==> src/rtl/axil_user_arbiter.sv <==
// Round-robin arbiter sharing the axilite_master user command port between
// NUM_REQ requesters, one transaction in flight system-wide, with a watchdog.
module axil_user_arbiter #(
    parameter int unsigned NUM_REQ     = 2,
    parameter int unsigned ADDR_W      = 32,
    parameter int unsigned DATA_W      = 32,
    parameter int unsigned TIMEOUT_CYC = 256
) (
    input  logic                           aclk,
    input  logic                           areset,
    input  logic [NUM_REQ-1:0]             req_valid,
    output logic [NUM_REQ-1:0]             req_ready,
    input  logic [NUM_REQ-1:0]             req_w_r,
    input  logic [NUM_REQ*ADDR_W-1:0]      req_addr,
    input  logic [NUM_REQ*DATA_W-1:0]      req_data,
    input  logic [NUM_REQ*(DATA_W/8)-1:0]  req_strb,
    output logic [NUM_REQ-1:0]             rsp_valid,
    input  logic [NUM_REQ-1:0]             rsp_ready,
    output logic [DATA_W-1:0]              rsp_data,
    output logic [1:0]                     rsp_status,
    output logic [$clog2(NUM_REQ)-1:0]     grant_id,
    output logic                           busy,
    output logic                           user_start,
    output logic                           user_w_r,
    output logic [ADDR_W-1:0]              user_addr_in,
    output logic [DATA_W-1:0]              user_data_in,
    output logic [DATA_W/8-1:0]            user_data_strb,
    input  logic                           user_free,
    input  logic [1:0]                     user_status,
    input  logic [DATA_W-1:0]              user_data_out,
    input  logic                           user_data_out_valid
);

    localparam int unsigned ID_W   = $clog2(NUM_REQ);
    localparam int unsigned STRB_W = DATA_W / 8;
    localparam int unsigned CNT_W  = (TIMEOUT_CYC > 1) ? $clog2(TIMEOUT_CYC) : 1;

    typedef enum logic [2:0] {
        S_IDLE,
        S_ISSUE,
        S_WAIT,
        S_RESP,
        S_DRAIN
    } state_t;

    state_t            state;
    logic [ID_W-1:0]   last_grant;
    logic [CNT_W-1:0]  tmo_cnt;
    logic              timed_out;

    logic [ADDR_W-1:0] addr_arr [NUM_REQ];
    logic [DATA_W-1:0] data_arr [NUM_REQ];
    logic [STRB_W-1:0] strb_arr [NUM_REQ];

    logic [ID_W-1:0]   sel;
    logic [ID_W-1:0]   idx;
    logic              any_sel;
    logic              grant_fire;

    // Unflatten the per-requester payload buses
    for (genvar gi = 0; gi < NUM_REQ; gi++) begin : g_unpack
        assign addr_arr[gi] = req_addr[gi*ADDR_W +: ADDR_W];
        assign data_arr[gi] = req_data[gi*DATA_W +: DATA_W];
        assign strb_arr[gi] = req_strb[gi*STRB_W +: STRB_W];
    end

    // First valid requester searching upward from last_grant+1 with wrap
    always_comb begin
        sel     = '0;
        idx     = '0;
        any_sel = 1'b0;
        for (int unsigned k = 1; k <= NUM_REQ; k++) begin
            idx = ID_W'((32'(last_grant) + k) % NUM_REQ);
            if (!any_sel && req_valid[idx]) begin
                sel     = idx;
                any_sel = 1'b1;
            end
        end
    end

    assign grant_fire = (state == S_IDLE) && user_free && any_sel && !areset;
    assign req_ready  = grant_fire ? (NUM_REQ'(1'b1) << sel) : '0;
    assign busy       = (state != S_IDLE);

    always_ff @(posedge aclk) begin
        if (areset) begin
            state          <= S_IDLE;
            last_grant     <= ID_W'(NUM_REQ - 1);
            tmo_cnt        <= '0;
            timed_out      <= 1'b0;
            grant_id       <= '0;
            rsp_valid      <= '0;
            rsp_data       <= '0;
            rsp_status     <= '0;
            user_start     <= 1'b0;
            user_w_r       <= 1'b0;
            user_addr_in   <= '0;
            user_data_in   <= '0;
            user_data_strb <= '0;
        end else begin
            case (state)
                S_IDLE: begin
                    if (grant_fire) begin
                        user_w_r       <= req_w_r[sel];
                        user_addr_in   <= addr_arr[sel];
                        user_data_in   <= data_arr[sel];
                        user_data_strb <= strb_arr[sel];
                        grant_id       <= sel;
                        last_grant     <= sel;
                        user_start     <= 1'b1;
                        state          <= S_ISSUE;
                    end
                end
                S_ISSUE: begin
                    user_start <= 1'b0;
                    tmo_cnt    <= '0;
                    state      <= S_WAIT;
                end
                // A completion on the expiry cycle still counts as a normal completion
                S_WAIT: begin
                    if (user_data_out_valid) begin
                        rsp_data   <= user_w_r ? '0 : user_data_out;
                        rsp_status <= user_status;
                        timed_out  <= 1'b0;
                        rsp_valid  <= NUM_REQ'(1'b1) << grant_id;
                        state      <= S_RESP;
                    end else if ((TIMEOUT_CYC != 0) && (tmo_cnt == CNT_W'(TIMEOUT_CYC - 1))) begin
                        rsp_data   <= '0;
                        rsp_status <= 2'b11;
                        timed_out  <= 1'b1;
                        rsp_valid  <= NUM_REQ'(1'b1) << grant_id;
                        state      <= S_RESP;
                    end else begin
                        tmo_cnt <= tmo_cnt + CNT_W'(1);
                    end
                end
                S_RESP: begin
                    if (rsp_ready[grant_id]) begin
                        rsp_valid <= '0;
                        state     <= timed_out ? S_DRAIN : S_IDLE;
                    end
                end
                // Wait for the master to shake off the abandoned transaction
                S_DRAIN: begin
                    if (user_free) begin
                        state <= S_IDLE;
                    end
                end
                default: state <= S_IDLE;
            endcase
        end
    end

endmodule

==> config.mk <==
export PLATFORM = asap7
export DESIGN_NAME = axil_user_arbiter
export DESIGN_NICKNAME = d
export VERILOG_FILES = /design/src/rtl/axil_user_arbiter.sv
export SDC_FILE = /design/constraint.sdc
export NUM_CORES = 1
export LEC_CHECK = 0
export BUFFER_PORTS_ARGS = -buffer_cell BUFx2_ASAP7_75t_R
export CORE_MARGIN = 1
export CORE_UTILIZATION = 55
export CORNER = TC
export CTS_BUF_LIST = BUFx4_ASAP7_75t_R BUFx8_ASAP7_75t_R
export CTS_CLUSTER_SIZE = 40
export DETAILED_ROUTE_END_ITERATION = 10
export PLACE_DENSITY = 0.88
export SLEW_MARGIN = 20
export SYNTH_ARGS = -nofsm -noshare
export SYNTH_HDL_FRONTEND = slang
export SYNTH_SLANG_ARGS = --single-unit
==> constraint.sdc <==
# times in ps, capacitances in fF
create_clock -name aclk -period 790 [get_ports aclk]
set_input_delay 79 -clock aclk [delete_from_list [all_inputs] [get_ports aclk]]
set_output_delay 79 -clock aclk [all_outputs]
set_load 0.5 [all_outputs]
==> results of run 1 <==
==> kinds of logic (layout without fill, tap and decap cells) <==
logic type | after synthesis | after routing | share of synthesized area
AND/OR/NAND/NOR | 326 | 326 | 0.329
AO/OA/AOI/OAI | 126 | 126 | 0.161
flip-flops | 120 | 120 | 0.396
XOR/XNOR | 3 | 3 | 0.00544
buffers and inverters | 177 | 454 | 0.109
==> how the worst max path moves through the flow <==
stage / cells past startpoint / from / to
6_report: 3 / state[2] / req_ready[0]
5_1_grt: 3 / state[2] / req_ready[0]
4_1_cts: 3 / last_grant / req_ready[1]
3_5_place_dp: 6 / areset / rsp_data[8]
3_3_place_gp: 6 / areset / rsp_data[12]
2_1_floorplan: 6 / areset / user_data_in[10]
==> layout make-up <==
class	count	area, um2
Clock buffer	20	3.43
Clock inverter	12	0.904
Fill cell	801	43.0
Inverter	124	5.44
Multi-Input combinational cell	455	43.8
Sequential cell	120	35.0
Tap cell	92	2.68
Timing Repair Buffer	298	22.7
==> metal layers <==
metal,routed length [um],track usage
M7,0,0
M6,0,0
M5,157,0.0578
M4,415,0.0886
M3,874,0.206
M2,718,0.254
==> registers in the layout, indices dropped and copies added (netlist names) <==
| name | count |
|---|---|
| rsp_valid | 2 |
| user_w_r | 1 |
| user_addr_in | 32 |
| user_data_in | 32 |
| rsp_status | 2 |
| user_data_strb | 4 |
| state | 3 |
| user_start | 1 |
| timed_out | 1 |
| rsp_data | 32 |
| tmo_cnt | 8 |
| last_grant | 1 |
| grant_id | 1 |
==> critical path: stages, from the launching register on <==
cell                  delay, ps
DFFHQNx1_ASAP7_75t_R         90
AND3x1_ASAP7_75t_R           53
AND3x1_ASAP7_75t_R           36
BUFx2_ASAP7_75t_R            21
==> power groups by stage <==
stage	clock network [uW]	logic [uW]	registers, uW
2_1_floorplan	0	82.1	217
3_3_place_gp	0	115	220
3_5_place_dp	0	115	220
4_1_cts	163	116	214
5_1_grt	169	124	215
6_report	162	117	214
==> per-stage QoR <==
step	total power (uW)	instances	instance area (um2)
floorplan	299	752	88.4
global placement	334	1085	108
detailed placement	335	1085	108
CTS	493	1117	113
global route	507	1121	114
finish	494	1121	114
==> cell usage in the layout, fill, tap and decap left out, drive strengths merged <==
cell type / count
BUF: 318
OAI21: 6
OR3: 72
AND3: 40
AOI211: 3
AO21: 36
DFFHQN: 120
AND5: 1
INV: 136
AO221: 2
AOI21: 3
OR5: 3
AND2: 149
OR2: 4
NOR3: 4
NOR2: 37
XNOR2: 3
AND4: 3
OR4: 6
OA211: 72
NAND2: 7
OA21: 4
==> results.md, run 1 <==
Run status:
- The run finished with clean final reports.

Clock network:
- The H-tree level count is 4.
- Clock-pin slew was measured on the worst setup and hold paths at between 15 and 20 ps.
- Buffers inserted during clock tree synthesis total 17.
- Clock tree synthesis found a total of 120 sinks.
- The total setup buffers inserted after CTS is 0.
- The clock reaches the later pin of the worst-skew pair after 77 ps.
- The longest clock path from root to sink contains 2 buffers.
- The post-cts hold buffer count is 0.
- The tree is rooted in a BUFx4_ASAP7_75t_R.
- TritonCTS built the clock tree.
- The count of instances resized after the clock tree is built is 0.

Placed design:
- The final weighted congestion in routability-driven placement is between 0.5 and 0.6.
- During placement, the flow inserted port buffers numbering just under 300.
- Detailed placement finished with a half-perimeter wire length of 1600 um.
- Before CTS, the worst setup slack after placement is slightly above 400 ps.

Worst hold path:
- For hold timing, the worst endpoint is rsp_data[0].
- The worst hold path stage count is 3.
- The kind of path behind the tightest hold check is in -> reg.
- The startpoint of the most critical hold path is user_data_out[0].

Flow run:
- The tool flagged a number of max-cap violations equal to 0.

Yosys:
- Synthesis produced a netlist whose cell count is 752.
- Among all flip-flop cells after synthesis, the most frequent one is DFFHQNx1_ASAP7_75t_R.
- The share of synthesized area occupied by flip-flops and latches is 0.396.
- Ranked by total cell area, the synthesized netlist is headed by DFFHQNx1_ASAP7_75t_R, AND2x2_ASAP7_75t_R, OA211x2_ASAP7_75t_R, OR3x1_ASAP7_75t_R, INVx1_ASAP7_75t_R.
- The synthesized netlist contains 26 unique library cells.
- The Yosys warning count is 1.
- After synthesis, the most frequently instantiated cells are AND2x2_ASAP7_75t_R, INVx1_ASAP7_75t_R, DFFHQNx1_ASAP7_75t_R.
- After synthesis, the share of flip-flops with an asynchronous set or reset is 0.
- The netlist area before placement is between 80 and 90 um2.
- In this run the mean area of a mapped cell was about 0.12 um2.
- The dominant cell type by area after synthesis is DFFHQNx1_ASAP7_75t_R.
- The share of synthesized area in the top cell type comes to 0.396.
- After synthesis the netlist holds a flip-flop and latch count of 120.
- Synthesis produced a netlist with a net count of just over 900.
- The leading cell type by number of instances after synthesis is AND2x2_ASAP7_75t_R.

Route:
- Detailed routing inserted a total of between 7k and 8k vias.
- The starting DRC count in detailed routing is ~220.
- The post-detailed-route wirelength per cell is 1.93 um.
- The ratio of routed vias to standard cells is between 6 and 7.
- The count of nets left with antenna violations once routing finished came out at 0.
- Before antenna repair, the detailed router went through 6 iterations.
- The DRC violation count after routing is 0.
- For this block, the routed nets add up to between 2000 and 2500 um of wire.

Critical path:
- At the worst endpoint, the arrival time is approximately 280 ps.
- The category of the critical setup timing path is reg -> out.
- The reg-to-reg endpoint is rsp_data[8].
- The worst register-to-register path begins at tmo_cnt[2].
- The worst setup path is captured at a primary output.
- STA classifies the critical path startpoint as a flop.
- The data required time of the critical path is between 700 and 800 ps.
- The depth of the worst register-to-register path is 5.
- The worst setup slack for register-to-register paths is approximately 440 ps.
- The maximum fanout along the worst path is 11.

Final layout:
- The number of nets at the end of the flow is 1196.
- The final core utilization is 0.726.
- Relative to the synthesized area, the layout overhead comes to 28.8%.
- The final antenna diode count is 0.
- In the final layout, the share of cells above drive strength 1 is 0.577.

Timing:
- The final number of hold-violating endpoints is 0.
- The number of setup violations in the final report is 0.
- The minimum hold slack is 34.9 ps.
- In the finished design, the share of the clock period the worst path needs comes to 0.453.
- Summed over all failing endpoints, the final setup total negative slack is 0 ps.
- The final setup skew is between 4 and 5 ps.
- The worst path meets setup with 432 ps of slack.
- The max-slew violation total from the final report is 0.
- Setup repair after global routing left no endpoint under its margin.
- The actual transition at the worst max-transition pin is between 200 and 250 ps.
- The timing-limited maximum frequency is roughly 2800 MHz.
- The clock period minus worst slack is ~360 ps.
- The worst-case headroom to the max-slew limit is 0.329.

Die:
- The floorplan step defined a die boundary enclosing ~220 um2.
- The standard cell core area is between 150 and 200 um2.
- The width of the chip is roughly 15 um.
- Measured along the y axis, the die boundary spans between 10 and 15 um.
- 290 I/O pins were placed.
- The initial utilization of the core area, before any placement, comes to 0.563.
- The placement row count is 46.

Global route:
- The first global-routing pass estimated ~3300 um of wire.
- The number of global-route vias before repair is ~7.0k.
- The maximum number of pins on one net before global-route repair is a little over 70.
- In the global route stage, overall resource usage came out at 0.122.
- After global routing the overflow that remains totals 0.

Pwr:
- The switching power of the nets is ~130 uW.
- The share of total power dissipated in combinational logic is 0.238.
- The clock network fraction of total power is 0.328.
- The switching fraction of total power is 0.272.
- The share of total power dissipated in sequential elements is 0.434.
- The leakage component of the power is 0.112 uW.
- For this design the ratio of total power to cell area is ~4300 nW/um2.
- IR analysis of the VDD net gives a maximum drop of 1410 uV.
- The internal power of the cells totals around 360 uW.
Note: power is estimated with default switching activity, not from simulation.
==> inputs of run 2 (changes only) <==
- CORE_UTILIZATION: 55 -> 51
- PLACE_DENSITY: 0.88 -> 0.83
- clock period: 790 -> 337 ps (I/O delays scaled with it)
==> run 2 against run 1 <==
Net effect:
- power rose by 130%
- die area is 6.8% higher
- sequential power up 130%
- clock-buffer cell count stayed put
- core utilization shrank 4.1 points
- worst hold slack lost 27 ps
- critical path depth increased by 2
- critical path type is now reg -> reg
- critical endpoint is now rsp_data[9]
==> results.md, run 2 (synthesis gave the netlist of run 1 again) <==
Timing:
- The worst-case headroom to the max-slew limit is 0.459 (+0.130).
- The final number of hold-violating endpoints is 0 (unchanged).
- The final critical-path share of the clock period is 0.894.
- The number of setup violations in the final report is 0 (unchanged).
- The actual transition at the worst max-transition pin is 173 ps (-41.6 ps).
- Setup repair after global routing left no endpoint under its margin.
- For this run, the top clock speed supported by timing is approximately 3300 MHz.
- The max-slew violation total from the final report is 0 (unchanged).
- The final setup skew came to 4.23 ps (-0.0255 ps).
- The final-layout setup total negative slack was 0 ps (unchanged).
- After layout, the minimum clock period comes to 301 ps.

Pwr:
- The clock network fraction of total power is 0.309 (-0.019).
- The areal power density over the cells is 9790 nW/um2 (+130%).
- The cell internal power dissipation is 831 uW (+130%).
- The switching fraction of total power is 0.271 (-0.000675).
- The maximum vdd ir drop is 3090 uV (+120%).
- The leakage component of the power came to 0.115 uW (+2.1%).
- The switching power of the nets is 310 uW (+130%).
- The share of power burned in registers was 0.437 (+0.003).
- The combinational fraction of design power came to 0.254 (+0.016).

Route:
- The number of detailed-routing iterations run before antenna repair is 4 (-2).
- The ratio of routed vias to standard cells is 6.49 (-0.19%).
- The total number of vias came to 7574 (+3.9%).
- The detailed-route wire length is 2280 um (+5.4%).
- The post-detailed-route wirelength per cell was 1.96 um (+1.2%).
- The count of nets left with antenna violations after detail routing is 0 (unchanged).
- The starting DRC count in detailed routing is 218 (-2.7%).
- The DRC violation count after routing came to 0 (unchanged).

Final layout:
- The largest registers in the layout are rsp_data: 32 flops, user_addr_in: 32 flops, user_data_in: 32 flops.
- The design area is 117 um2 (+2.3%).
- The filler cell count is 864 (+7.9%).
- The final antenna diode count is 0 (unchanged).
- The area used by multi-input combinational logic was 43.8 um2 (unchanged).
- The number of standard cells in the layout, taps in and fillers out is 1167 (+4.1%).
- The area growth from synthesis to final layout is 31.8%.
- The number of nets at the end of the flow was 1239 (+3.6%).
- In the layout the commonest cells are BUFx2_ASAP7_75t_R, AND2x2_ASAP7_75t_R, INVx1_ASAP7_75t_R.
- The flip-flop and latch area is 35.0 um2 (unchanged).
- The most frequent standard cell in the layout excluding fill and tap cells is BUFx2_ASAP7_75t_R.
- The proportion of layout cells with a drive suffix above 1 is 0.594 (+0.0166).

Critical path:
- The depth of the worst register-to-register path is 5 (unchanged).
- The data required time of the critical path is 407 ps (-304 ps).
- Broken down by cell family, the worst path's largest delay share belongs to simple AND/OR/NAND/NOR gates.
- The critical path arrival is 372 ps (+92 ps).
- The biggest cell delay along the critical path came to 63 ps (-26 ps).
- The maximum fanout along the worst path came to 19 (+8).
- The reg-to-reg critical path startpoint is tmo_cnt[2].
- The number of buffers and inverters on the critical path is 1 (unchanged).
- The critical path is of the reg -> reg type.
- The endpoint identified for the worst register-to-register timing path is rsp_data[9].
- The worst setup slack for register-to-register paths is 36 ps (-409 ps).
- The type of element capturing the critical path is a flop.
- The number of cells on the critical path came to 5 (+2).
- The largest individual stage delay along the critical path comes from the cell DFFHQNx1_ASAP7_75t_R.
- The type of element launching the critical path is a flop.
- Traced cell by cell, the critical path runs through OR4x1, OA21x2, OR3x2, BUFx6f, AO21x2.

Global route:
- The global-route wire length before repair is 3500 um (+4.7%).
- The M2 layer usage reported by global route is 0.241 (-0.0123).
- The M3 layer usage reported by global route was 0.214 (+0.00796).
- The maximum number of pins on one net before global-route repair came to 71 (-1.4%).
- The total congestion overflow after global routing was 0 (unchanged).
- The total routing resource utilization after global routing is 0.119 (-0.00225).
- The number of global-route vias before repair is 7210 (+3.1%).
- The global routing's busiest layer is M2.
- The M4 demand-to-capacity share in global routing was 0.0895 (+0.000938).

Clock network:
- The post-cts hold buffer count came to 35 (+35).
- The clock net sink count is 120 (unchanged).
- The number of CTS-inserted buffers is 17 (unchanged).
- The CTS tree is done.
- The latest clock arrival within the worst-skew pair is 76 ps (about the same).
- The clock tree buffer depth is 2 (unchanged).
- The H-tree level count is 4 (unchanged).
- The root cell of the clock tree is BUFx4_ASAP7_75t_R.
- The count of instances resized after the clock tree is built is 0 (unchanged).
- The clock transition at the registers of the reported paths is 16 ps (about the same).
- The total setup buffers inserted after CTS is 0 (unchanged).

Worst hold path:
- The kind of path behind the tightest hold check is in -> reg.
- The worst hold path stage count came to 4 (+1).
- The startpoint of the most critical hold path is user_data_out[17].
- The worst hold path terminates at rsp_data[17].

Die:
- The width of the chip came to 15.2 um (+3.3%).
- The placement row count is 48 (+4.3%).
- The die area is 230 um2 (+6.8%).
- The standard cell core area was 170 um2 (+8.4%).
- The initial core utilization is 0.520 (-0.0435).
- The vertical die dimension is 15.2 um (+3.3%).
- The number of ports placed on the die boundary is 290 (unchanged).

Placed design:
- The number of instances in the placed design came to 1101 (+1.5%).
- The half-perimeter wire length after placement is 1680 um (+4.6%).
- The standard cell area after detailed placement was 110 um2 (+1.5%).
- The final weighted congestion in routability-driven placement is 0.576 (+0.56%).
- The quantity of I/O buffers inserted on ports was 289 (unchanged).

Run status:
- The run finished with clean final reports.

Flow run:
- The max-capacitance violation count came to 0 (unchanged).
## run 2: final cells by class
| type | instances | area share |
|---|---|---|
| inverter | 124 | 0.0467 |
| multi-input combinational | 455 | 0.376 |
| clock buffer | 20 | 0.0275 |
| timing repair buffer | 341 | 0.219 |
| sequential | 120 | 0.300 |
| clock inverter | 11 | 0.00601 |
| tap | 96 | 0.0240 |
## run 2: metrics by stage
step / setup WS (ps) / total power (uW) / hold WS, ps / utilization
final: 35.7 / 1140 / 8.28 / 0.685
after floorplan: 67.4 / 702 / 52.2 / -
after detailed placement: 47.3 / 793 / 59.1 / 0.647
after global routing: 24.8 / 1170 / 3.12 / 0.685
after CTS: 35.7 / 1140 / 4.44 / 0.685
after global placement: 51.1 / 792 / 59.6 / 0.647
## run 2: tightest hold or removal path, delay by kind of cell
kind,cells,cell delay (ps)
AO/OA/AOI/OAI,1,19
buffers and inverters,2,32
AND/OR/NAND/NOR,1,14
## run 2: how the worst max path moves through the flow
stage | from | endpoint | slack [ps]
5_1_grt | last_grant | req_ready[0] | 25
3_3_place_gp | tmo_cnt[2] | rsp_data[9] | 51
6_report | tmo_cnt[2] | rsp_data[9] | 36
3_5_place_dp | tmo_cnt[2] | rsp_data[9] | 47
4_1_cts | last_grant | req_ready[0] | 36
2_1_floorplan | tmo_cnt[2] | rsp_data[10] | 67
## run 2: power by group through the flow
stage	Clock, uW	Sequential (uW)	Combinational (uW)
floorplan	0	509	192
global placement	0	512	280
detailed placement	0	512	281
CTS	354	499	289
global route	369	500	303
finish	352	499	290
## run 2: layer usage
| metal | part of all wire | wire length, um |
|---|---|---|
| M2 | 0.33 | 746 |
| M3 | 0.42 | 967 |
| M4 | 0.18 | 422 |
| M5 | 0.064 | 145 |
| M6 | 0 | 0 |
| M7 | 0 | 0 |
==> inputs of run 3 (changes only) <==
- CORE_MARGIN: 1 -> 2
==> run 3 against run 2 <==
Net effect:
- wire length increased by 12%
- design area increased by 0.50%
- sequential share of layout area decreased by 0.15 points
- worst setup slack got worse by 14 ps
- clock-buffer cell count increased by 5
- power increased by 4.2%
- clock skew about the same
- cell count unchanged
- via count increased by 0.87%
==> results.md, run 3 (synthesis gave the netlist of run 1 again) <==
Run status:
- The run finished with clean final reports.

Die:
- The placement row count is 48 (unchanged).
- The standard cell core area is 169 um2 (-0.41%).
- The vertical die dimension is 17.2 um (+13%).
- The number of ports placed on the die boundary is 290 (unchanged).
- The width of the chip is 17.2 um (+13%).
- The die area came to 295 um2 (+28%).
- The initial core utilization was 0.522 (+0.00215).

Clock network:
- The number of CTS-inserted buffers is 17 (unchanged).
- The root cell of the clock tree is BUFx4_ASAP7_75t_R.
- The latest clock arrival within the worst-skew pair came to 77 ps (about the same).
- The count of instances resized after the clock tree is built is 0 (unchanged).
- The CTS tree is done.
- The clock transition at the registers of the reported paths is 16 ps (about the same).
- The clock net sink count was 120 (unchanged).
- The H-tree level count is 4 (unchanged).
- The total setup buffers inserted after CTS was 0 (unchanged).
- The clock tree buffer depth is 2 (unchanged).

Final layout:
- Leaving out fill and tap cells, the most frequent cells in the layout are BUFx2_ASAP7_75t_R, AND2x2_ASAP7_75t_R, INVx1_ASAP7_75t_R.
- The number of standard cells in the layout, taps in and fillers out is 1167 (unchanged).
- The number of nets at the end of the flow is 1238 (-0.081%).
- The proportion of layout cells with a drive suffix above 1 is 0.594 (unchanged).
- The area growth from synthesis to final layout is 32.4%.
- The filler cell count is 894 (+3.5%).
- The design area was 117 um2 (+0.50%).
- The final antenna diode count is 0 (unchanged).
- The most frequent standard cell in the layout excluding fill and tap cells is BUFx2_ASAP7_75t_R.
- In the final layout, the registers with the most flip-flops are rsp_data: 32 flops, user_addr_in: 32 flops, user_data_in: 32 flops.

Global route:
- The global-route wire length before repair came to 3890 um (+11%).
- The maximum number of pins on one net before global-route repair is 71 (unchanged).
- The total routing resource utilization after global routing came to 0.103 (-0.0161).
- The number of global-route vias before repair is 7389 (+2.5%).
- The total congestion overflow after global routing was 0 (unchanged).

Flow run:
- The max-capacitance violation count is 0 (unchanged).

Route:
- The post-detailed-route wirelength per cell was 2.19 um (+12%).
- The starting DRC count in detailed routing is 129 (-41%).
- The number of detailed-routing iterations run before antenna repair is 4 (unchanged).
- The ratio of routed vias to standard cells was 6.55 (+0.87%).
- The length of routed M4 wiring is 463 um (+9.7%).
- The detailed-routing wirelength on M2 is 849 um (+14%).
- The total M3 wirelength after detailed routing came to 1000 um (+3.6%).
- The count of nets left with antenna violations after detail routing was 0 (unchanged).
- The total number of vias is 7640 (+0.87%).
- The detailed-route wire length came to 2560 um (+12%).
- The DRC violation count after routing is 0 (unchanged).

Placed design:
- The quantity of I/O buffers inserted on ports is 289 (unchanged).
- The standard cell area after detailed placement is 110 um2 (about the same).
- The final weighted congestion in routability-driven placement was 0.575 (-0.16%).
- The number of instances in the placed design is 1100 (-0.091%).
- The half-perimeter wire length after placement was 1960 um (+17%).

Critical path:
- The critical path arrival is 281 ps (-90 ps).
- The type of element capturing the critical path is a primary output.
- The type of element launching the critical path is a flop.
- The depth of the worst register-to-register path is 6 (+1).
- The data required time of the critical path is 303 ps (-104 ps).
- The maximum fanout along the worst path is 46 (+27).
- The critical path in this run is classified as reg -> out.

Timing:
- The minimum hold slack was 7.02 ps (-1.26 ps).
- The timing-limited maximum frequency came to 3170 MHz (-4.3%).
- The final-layout setup total negative slack is 0 ps (unchanged).
- The final number of hold-violating endpoints came to 0 (unchanged).
- The clock period minus worst slack is 315 ps (+13.7 ps).
- The max-slew violation total from the final report is 0 (unchanged).
- The number of setup violations in the final report is 0 (unchanged).
- The final critical-path share of the clock period is 0.935 (+0.0406).
- The final setup skew is 4.20 ps (-0.0317 ps).
- The actual transition at the worst max-transition pin is 177 ps (+4.06 ps).
- The worst-case headroom to the max-slew limit is 0.446 (-0.0127).
- Setup repair after global routing left no endpoint under its margin.

Worst hold path:
- The worst hold path stage count is 4 (unchanged).
- The worst hold path belongs to the class in -> reg.

Pwr:
- The leakage component of the power was 0.116 uW (+0.68%).
- The overall power of the completed layout is 1190 uW (+4.2%).
- The areal power density over the cells is 10200 nW/um2 (+3.7%).
- The maximum vdd ir drop came to 3260 uV (+5.5%).
==> run 3: changes by cell type in the layout (fill, tap and decap cells not counted) <==
| cell | before | now |
|---|---|---|
| BUFx6f_ASAP7_75t_R | 8 | 6 |
| BUFx10_ASAP7_75t_R | 0 | 1 |
| INVx3_ASAP7_75t_R | 2 | 4 |
| INVx2_ASAP7_75t_R | 9 | 3 |
| BUFx8_ASAP7_75t_R | 16 | 21 |
==> run 3: power by group <==
part           internal, uW  total, uW  switching, uW
Sequential              484        500           15.2
Clock                   237        400            164
Combinational           156        289            132
Total                   877       1190            311
==> run 3: metrics by stage <==
step / worst slack, ps / util
after detailed placement: 47.6 / 0.649
after CTS: 29.2 / 0.691
final: 22.0 / 0.691
after floorplan: 67.4 / -
after global placement: 50.7 / 0.649
after global routing: 14.3 / 0.691
==> run 3: per-layer routing <==
layer  global-route usage  share of wire  vias to the layer above
M3                  0.169           0.39                      626
M5                 0.0668          0.095                        0
M1                      -              -                     3053
M2                  0.197           0.33                     3792
M7                      0              0                        -
M4                 0.0848           0.18                      169
M6                      0              0                        0
==> run 3: area by class of cell <==
type	count	area (um2)	area share
tap	96	2.80	0.0239
multi-input combinational	455	43.8	0.374
sequential	120	35.0	0.299
clock inverter	7	0.496	0.00423
clock buffer	25	4.08	0.0349
inverter	124	5.44	0.0464
timing repair buffer	340	25.5	0.218
==> run 3: path summary, 6_finish.rpt <==
kind | start | end | slack, ps
setup / recovery | last_grant | req_ready[1] | 22
hold / removal | user_data_out[0] | rsp_data[0] | 7
setup reg to reg | tmo_cnt[2] | rsp_data[5] | 41
hold reg to reg | timed_out | timed_out | 61
==> run 3: critical path, cell delays in order (launching register included) <==
cell and delay [ps]:
DFFHQNx1_ASAP7_75t_R 63, OA21x2_ASAP7_75t_R 33, BUFx6f_ASAP7_75t_R 29, AND3x1_ASAP7_75t_R 39, BUFx2_ASAP7_75t_R 21
==> run 3: repair_timing <==
action                                  CTS  global route
endpoints found under the setup margin    0             0
hold endpoints to repair                 35             0
hold buffers                             35             0
